### config.mk
export PLATFORM = ihp-sg13g2
export DESIGN_NAME = armleg_run_controller
export DESIGN_NICKNAME = d
export VERILOG_FILES = /design/src/rtl/armleg_run_controller.sv
export SDC_FILE = /design/constraint.sdc
export NUM_CORES = 1
export LEC_CHECK = 0
export ABC_AREA = 1
export BUFFER_PORTS_ARGS = -buffer_cell sg13g2_buf_2
export CORE_ASPECT_RATIO = 1.2
export CORE_MARGIN = 22
export CORE_UTILIZATION = 35
export DETAILED_ROUTE_END_ITERATION = 12
export SLEW_MARGIN = 20
export SYNTH_ARGS = -nofsm -noshare
export SYNTH_HDL_FRONTEND = slang
export SYNTH_SLANG_ARGS = --single-unit
### constraint.sdc
create_clock -name CLOCK -period 1.9 [get_ports CLOCK]
set_input_delay 0.095 -clock CLOCK [delete_from_list [all_inputs] [get_ports CLOCK]]
set_output_delay 0.095 -clock CLOCK [all_outputs]
set_load 0.1 [all_outputs]
### src/rtl/armleg_run_controller.sv
// Run controller for the ARMLEG core: holds CORE_RESET, releases the core, counts RUN cycles until halt.
// Defining ARMLEG_RUN_WATCHDOG_EN adds a watchdog that ends a run after MAX_CYCLES RUN cycles.
module armleg_run_controller #(
  parameter int HOLD_CYCLES = 4,
  parameter int MAX_CYCLES  = 1024,
  parameter int CNT_W       = 16
) (
  input  logic             CLOCK,
  input  logic             RESET,
  input  logic             start,
  input  logic             abort,
  input  logic             halt,
  output logic             CORE_RESET,
  output logic             running,
  output logic             done,
  output logic             timed_out,
  output logic [CNT_W-1:0] cycle_count
);

  localparam int               HOLD_W    = (HOLD_CYCLES > 1) ? $clog2(HOLD_CYCLES) : 1;
  localparam logic [HOLD_W-1:0] HOLD_LAST = HOLD_W'(HOLD_CYCLES - 1);
  localparam logic [CNT_W-1:0]  CNT_SAT   = {CNT_W{1'b1}};

  typedef enum logic [2:0] {
    S_IDLE    = 3'd0,
    S_HOLD    = 3'd1,
    S_RUN     = 3'd2,
    S_HALTED  = 3'd3,
    S_TIMEOUT = 3'd4
  } state_t;

  if (HOLD_CYCLES < 1) begin : g_bad_hold
    $error("HOLD_CYCLES must be at least 1");
  end
  if ((MAX_CYCLES < 1) || (longint'(MAX_CYCLES) > ((longint'(1) << CNT_W) - 1))) begin : g_bad_max
    $error("MAX_CYCLES must lie in 1 .. 2^CNT_W-1");
  end

  state_t            r_state;
  state_t            w_next_state;
  logic [HOLD_W-1:0] r_hold_cnt;
  logic [HOLD_W-1:0] w_hold_cnt_next;
  logic [CNT_W-1:0]  r_cycle_cnt;
  logic [CNT_W-1:0]  w_cycle_cnt_next;
  logic [CNT_W-1:0]  w_cycle_inc;
  logic              w_wd_hit;
  logic              r_core_reset;
  logic              r_running;
  logic              r_done;

  // Saturating increment: the counter sticks at all-ones instead of wrapping.
  assign w_cycle_inc = (r_cycle_cnt == CNT_SAT) ? r_cycle_cnt : (r_cycle_cnt + CNT_W'(1));

`ifdef ARMLEG_RUN_WATCHDOG_EN
  assign w_wd_hit = (w_cycle_inc == CNT_W'(MAX_CYCLES));
`else
  assign w_wd_hit = 1'b0;
`endif

  always_comb begin
    w_next_state     = r_state;
    w_hold_cnt_next  = r_hold_cnt;
    w_cycle_cnt_next = r_cycle_cnt;
    case (r_state)
      S_IDLE, S_HALTED, S_TIMEOUT: begin
        if (start) begin
          w_next_state     = S_HOLD;
          w_hold_cnt_next  = '0;
          w_cycle_cnt_next = '0;
        end
      end
      S_HOLD: begin
        w_hold_cnt_next = r_hold_cnt + HOLD_W'(1);
        if (abort)                        w_next_state = S_IDLE;
        else if (r_hold_cnt == HOLD_LAST) w_next_state = S_RUN;
      end
      S_RUN: begin
        // The exiting edge is still a RUN cycle, so it is counted too.
        w_cycle_cnt_next = w_cycle_inc;
        if (abort)         w_next_state = S_IDLE;
        else if (halt)     w_next_state = S_HALTED;
        else if (w_wd_hit) w_next_state = S_TIMEOUT;
      end
      default: w_next_state = S_IDLE;
    endcase
  end

  always_ff @(posedge CLOCK or posedge RESET) begin
    if (RESET) begin
      r_state      <= S_IDLE;
      r_hold_cnt   <= '0;
      r_cycle_cnt  <= '0;
      r_core_reset <= 1'b1;
      r_running    <= 1'b0;
      r_done       <= 1'b0;
    end else begin
      r_state      <= w_next_state;
      r_hold_cnt   <= w_hold_cnt_next;
      r_cycle_cnt  <= w_cycle_cnt_next;
      r_core_reset <= (w_next_state != S_RUN);
      r_running    <= (w_next_state == S_RUN);
      r_done       <= (w_next_state == S_HALTED) || (w_next_state == S_TIMEOUT);
    end
  end

`ifdef ARMLEG_RUN_WATCHDOG_EN
  logic r_timed_out;

  always_ff @(posedge CLOCK or posedge RESET) begin
    if (RESET) r_timed_out <= 1'b0;
    else       r_timed_out <= (w_next_state == S_TIMEOUT);
  end

  assign timed_out = r_timed_out;
`else
  assign timed_out = 1'b0;
`endif

  assign CORE_RESET  = r_core_reset;
  assign running     = r_running;
  assign done        = r_done;
  assign cycle_count = r_cycle_cnt;

endmodule

==> qor.yml, run 1 <==
p_switching_uw: 286
cts_tree: "built"
ys_seq_elements: 24
yosysWarnings: 1
num_tap_cells: 0
routed_wl_um: 3790
worstMarginPinSlew_ns: 0.227
rows: 23
synth_top_area_cell: "dfrbpq_1"
clockBufferDepth: 2
antennaDiodeCount: 0
timing_hold_violations_final: 0
fmaxAchievable_mhz: 590
stdcell_area_um2: 2550
ios: 25
status: "complete, no violations"
hold_path_depth: 2
yosysSeqAreaShare_pct: 52.4
regArea_um2: 1180
gp_congestion: 0.491
wire_per_inst_um: 19.7
dp.final_hpwl_um: 2980
tns_ns: 0
min_path_type: "in2reg"
switching_share_pct: 24.1
cts_max_level: 2
cts_sinks: 24
power.internal_uw: 898
synth.area.mux_share_pct: 0
synth_nets: 164
power_leakage_nw: 243
rsz0062_at_grt: "false"
num-fill-cells: 429
area_delta_synth_final_pct: 13.5
cts_buffers: 5
crit_top_cell: "nor3_2"
avgViaCountPerCell: 5.26
combPwrFrac_pct: 17.7
die_y_um: 132
fp.coreArea_um2: 6340
grt_pass1_wl_um: 5980
drv_cap: 0
hp-start: "start"
synth_cell_types: 19
num_vias: 1010
p_per_area_nw_per_um2: 465
syn_area_per_cell_um2: 14.1
grtUsageTotal_pct: 3.52
cts-root-buf: "buf_4"
grt_pass1_vias: 1015
final_nets: 199
ir_drop_uv: 5770
cp_cell_sequence: "nand2_2 -> nor3_2 -> nand4_1 -> nor3_2 -> nand4_1 -> nor3_2 -> nand3_1 -> nand2_2 -> buf_2 -> nand2_1 -> nand2_1"
worstReg2RegEnd: "cycle_count[13]$_DFFE_PP0P_"
start_util_pct: 35.4
dieArea_um2: 15400
slowest_stage: "dfrbpq_1"
synth_compound_area_share_pct: 5.90
dpl_cell_area_um2: 2460
synth_xor_area_share_pct: 0
cp_top_family: "simple AND/OR/NAND/NOR gates"
power.share.clock_pct: 16.9
arrival_ns: 1.77
required_ns: 1.97
insertion_delay_ns: 0.19
worst-r2r-cell-count: 11
hold_ws_ns: 0.0628
clk_pin_slew_ns: 0.05
antenna_left: 0
slew_headroom_pct: 91.0
netlist_area_um2: 2240
synth_commonest_cells: "48 x nand2_1, 27 x inv_1, 24 x dfrbpq_1"
max_stage_delay_ns: 0.22
drive_gt1_share_pct: 17.7
cp_num_buf_inv: 1
seqPwrFrac_pct: 65.5
power_mw: 1.18
drtPass1Iterations: 4
route.detailed.drc: 0
setup_viol: 0
grt_max_degree: 9
path_max_fanout: 8
synth_most_common_cell: "nand2_1"
yosys.area_share.simple_pct: 33.1
criticalPathCategory: "reg2reg"
antenna_found_initial: 0
synthFlopType: "dfrbpq_1"
cts_hold_buf: 0
multiInputGateArea_um2: 875
drv_fanout: 0
slew_violations: 0
r2r_slack_ns: 0.21
syn_inst: 159
ys_top_cells_by_area: "dfrbpq_1 52%, nand2_1 16%, inv_1 6.6%"
synth_top_area_share_pct: 52.4
endpoint_kind: "register"
die_w_um: 117
period_share_pct: 89.2
start_kind: "register"
numPortBuffers: 23
synth_comb_area_leader: "simple AND/OR/NAND/NOR gates"
drt_iter0_markers: 34
finClkSkew_ns: 0.00358
grt_remaining_overflow: 0
layout_min_cycle_time_ns: 1.69
hold_path_end: "r_state[2]$_DFF_PP0_"
r2r-start: "cycle_count[0]$_DFFE_PP0P_"
[state kept, by name, indices dropped and copies added, names as in the netlist]
name	count
r_state	3
CORE_RESET	1
r_hold_cnt	2
done	1
cycle_count	16
running	1
[area by class of cell]
| cell class | count | share of cell area, % |
|---|---|---|
| multi-input combinational | 104 | 34.4 |
| sequential | 24 | 46.2 |
| clock buffer | 5 | 2.85 |
| inverter | 27 | 5.77 |
| tie | 1 | 0.285 |
| timing repair buffer | 31 | 10.5 |
[per-stage QoR]
stage          util, %  setup WS (ns)  std cells
3_3_place_gp      38.8          0.202        186
5_1_grt           40.1        0.00792        192
3_5_place_dp      38.8          0.149        186
6_report          40.1          0.206        192
2_1_floorplan        -        0.00505        159
4_1_cts           40.0          0.135        191
[cell families after synthesis]
| logic type | after synthesis |
|---|---|
| other | 1 |
| and+or+nand+nor | 90 |
| AOI/OAI and AO/OA | 14 |
| DFF | 24 |
| buffers and inverters | 30 |
[metal layers]
layer | wire, um | track usage (%) | vias up
Metal1 | - | - | 580
Metal2 | 2060 | 8.63 | 422
Metal3 | 1710 | 5.81 | 8
Metal4 | 21 | 0 | 0
Metal5 | 0 | 0 | -
[layout by cell type, fill, tap and decap left out]
master	count
a21o_1	1
nor3_1	1
nand4_1	2
buf_4	5
nand2b_1	7
a22oi_1	1
nor4_1	1
nor2b_1	1
o21ai_1	6
buf_1	7
buf_2	24
nor3_2	3
nand2_2	2
nor2_1	10
a21oi_1	6
dfrbpq_1	24
tielo	1
nand2_1	48
nand3_1	15
inv_1	27
[what timing repair did]
action                                 4_1_cts  5_1_grt
setup buffers                                0        1
setup endpoints to repair                    0        8
gates resized for setup                      0        1
endpoints found under the hold margin        0        0
[worst max-delay path by stage]
stage | from | to | slack (ns) | depth (start not counted)
6_report | cycle_count[0]$_DFFE_PP0P_ | cycle_count[13]$_DFFE_PP0P_ | 0.21 | 11
5_1_grt | cycle_count[0]$_DFFE_PP0P_ | cycle_count[4]$_DFFE_PP0P_ | 0.008 | 11
4_1_cts | cycle_count[0]$_DFFE_PP0P_ | cycle_count[6]$_DFFE_PP0P_ | 0.14 | 11
3_5_place_dp | cycle_count[0]$_DFFE_PP0P_ | cycle_count[1]$_DFFE_PP0P_ | 0.15 | 11
3_3_place_gp | cycle_count[0]$_DFFE_PP0P_ | cycle_count[2]$_DFFE_PP0P_ | 0.20 | 11
2_1_floorplan | cycle_count[0]$_DFFE_PP0P_ | cycle_count[4]$_DFFE_PP0P_ | 0.005 | 11
[worst reg2reg max path: stages (launching register included)]
cell and delay [ns]:
dfrbpq_1 0.22, nand2_2 0.09, nor3_2 0.12, nand4_1 0.17, nor3_2 0.11, nand4_1 0.21, nor3_2 0.16, nand3_1 0.12
nand2_2 0.11, buf_2 0.15, nand2_1 0.06, nand2_1 0.04
[power groups by stage]
stage | combinational (mW) | clock [mW] | sequential [mW]
floorplan | 0.133 | 0 | 0.822
global placement | 0.207 | 0 | 0.784
detailed placement | 0.210 | 0 | 0.783
CTS | 0.208 | 0.207 | 0.775
global route | 0.228 | 0.225 | 0.779
finish | 0.209 | 0.200 | 0.775
(Power assumes the default switching activity.)
==> run 2: changes to the inputs <==
--- a/config.mk
+++ b/config.mk
@@ -6,7 +6,7 @@
 export NUM_CORES = 1
 export LEC_CHECK = 0
 export ABC_AREA = 1
-export BUFFER_PORTS_ARGS = -buffer_cell sg13g2_buf_2
+export BUFFER_PORTS_ARGS = -buffer_cell sg13g2_buf_4
 export CORE_ASPECT_RATIO = 1.2
 export CORE_MARGIN = 22
 export CORE_UTILIZATION = 35
@@ -15,3 +15,4 @@
 export SYNTH_ARGS = -nofsm -noshare
 export SYNTH_HDL_FRONTEND = slang
 export SYNTH_SLANG_ARGS = --single-unit
+export TNS_END_PERCENT = 5
==> qor.yml, run 2 (same netlist as run 1, synthesis figures left out) <==
status: "complete, no violations"
mostFrequentLayoutCells: "48 x nand2_1, 28 x buf_4, 27 x inv_1"
multiInputGateArea_um2: 875  # unchanged
avgViaCountPerCell: 5.11  # -2.8%
dr_wl_metal4_um: 76  # +260%
antenna_left: 0  # unchanged
cts_max_level: 2  # unchanged
num_tap_cells: 0  # unchanged
drt_iter0_markers: 31  # -8.8%
fin_ws_ns: 0.256  # +0.0502 ns
timing_hold_violations_final: 0  # unchanged
min_path_type: "in2reg"
cp_num_buf_inv: 1  # unchanged
path_max_fanout: 8  # unchanged
final_nets: 199  # unchanged
cp_top_family: "simple AND/OR/NAND/NOR gates"
dieArea_um2: 15400  # unchanged
tns_ns: 0  # unchanged
crit_top_cell: "nor3_2"
start_kind: "register"
clk_pin_slew_ns: 0.04  # about the same
num_vias: 982  # -2.8%
max_stage_delay_ns: 0.22  # about the same
num-fill-cells: 424  # -1.2%
post-cts-setup-buffers: 0  # unchanged
antennaDiodeCount: 0  # unchanged
start_util_pct: 35.4  # unchanged
dp.final_hpwl_um: 2970  # -0.55%
period_share_pct: 86.5  # -2.6 points
fmaxAchievable_mhz: 608  # +3.1%
grt_pass1_wl_um: 5980  # unchanged
finClkSkew_ns: 0.00346  # -0.000122 ns
worstMarginPinSlew_ns: 0.221  # -0.00568 ns
grtUsageTotal_pct: 3.58  # +0.060 points
drive_gt1_share_pct: 17.2  # -0.52 points
rsz0062_at_grt: "false"
p_per_area_nw_per_um2: 445  # -4.3%
ios: 25  # unchanged
fp.coreArea_um2: 6340  # unchanged
stdcell_area_um2: 2670  # +4.8%
route.detailed.drc: 0  # unchanged
setup_viol: 0  # unchanged
area_delta_synth_final_pct: 19.0
grt_remaining_overflow: 0  # unchanged
gp_congestion: 0.487  # -0.86%
required_ns: 1.97  # about the same
regArea_um2: 1180  # unchanged
dpl_cell_area_um2: 2600  # +5.4%
layout_min_cycle_time_ns: 1.64  # -0.0502 ns
cts_tree: "built"
die_y_um: 132  # unchanged
numPortBuffers: 23  # unchanged
drv_cap: 0  # unchanged
criticalPathCategory: "reg2reg"
r2r-start: "cycle_count[0]$_DFFE_PP0P_"
slowest_stage: "dfrbpq_1"
ir_drop_uv: 5550  # -3.9%
wire_per_inst_um: 19.1  # -3.4%
metal2Wirelength_um: 1900  # -7.9%
r2r_slack_ns: 0.26  # +0.05 ns
cts-root-buf: "buf_4"
power_leakage_nw: 237  # -2.3%
die_w_um: 117  # unchanged
cp_cell_sequence: "nand2_2 -> nor3_2 -> nand4_1 -> nor3_2 -> nand4_1 -> nor3_2 -> nand3_1 -> nand2_2 -> buf_1 -> nand2_1 -> nand2_1"
hp-start: "start"
largest_reg_flops: 16  # unchanged
slew_violations: 0  # unchanged
cts_buffers: 5  # unchanged
drtPass1Iterations: 4  # unchanged
arrival_ns: 1.72  # -0.05 ns
cts_hold_buf: 0  # unchanged
slew_headroom_pct: 91.2  # +0.23 points
crit_path_start: "cycle_count[0]$_DFFE_PP0P_"
dr_wl_metal3_um: 1690  # -1.2%
power_mw: 1.19  # +0.36%
cts_resized: 0  # unchanged
clockBufferDepth: 2  # unchanged
cts_sinks: 24  # unchanged
grt_max_degree: 9  # unchanged
insertion_delay_ns: 0.19  # about the same
pre_cts_ws_ns: 0.243  # +0.0941 ns
final_common_cell: "nand2_1"
antenna_found_initial: 0  # unchanged
drv_fanout: 0  # unchanged
routed_wl_um: 3660  # -3.4%
endpoint_kind: "register"
grt_pass1_vias: 1017  # +0.20%
rows: 23  # unchanged
## run 2: metal layers
layer	global-route usage [%]	up-vias	share of wire [%]
Metal2	8.59	392	52
Metal5	0	-	0
Metal1	-	577	-
Metal3	6.04	13	46
Metal4	0	0	2.1
## run 2: report_power, final
group          total [mW]  internal [mW]  switching, mW
combinational       0.216         0.0598          0.156
clock               0.198         0.0970          0.101
sequential          0.774          0.748         0.0258
total                1.19          0.905          0.283
## run 2: per-stage QoR
| stage | utilization (%) | hold slack, ns | instances |
|---|---|---|---|
| after floorplan | - | 0.163 | 159 |
| after global placement | 40.9 | 0.264 | 187 |
| after detailed placement | 40.9 | 0.263 | 187 |
| after CTS | 42.1 | 0.0576 | 192 |
| after global routing | 42.1 | 0.0560 | 192 |
| final | 42.1 | 0.0686 | 192 |
## run 2: final timing paths
path | to | cells past startpoint
setup / recovery | cycle_count[1]$_DFFE_PP0P_ | 11
setup reg to reg | cycle_count[1]$_DFFE_PP0P_ | 11
hold reg to reg | r_state[2]$_DFF_PP0_ | 2
hold / removal | r_state[2]$_DFF_PP0_ | 2
max in group asynchronous | r_hold_cnt[1]$_DFFE_PP0P_ | 4
min in group asynchronous | cycle_count[2]$_DFFE_PP0P_ | 2
## run 2: layout make-up
cell class	instances	area share, %
Timing Repair Buffer	31	14.7
Inverter	27	5.51
Tie cell	1	0.272
Multi-Input combinational cell	104	32.8
Sequential cell	24	44.1
Clock buffer	5	2.72
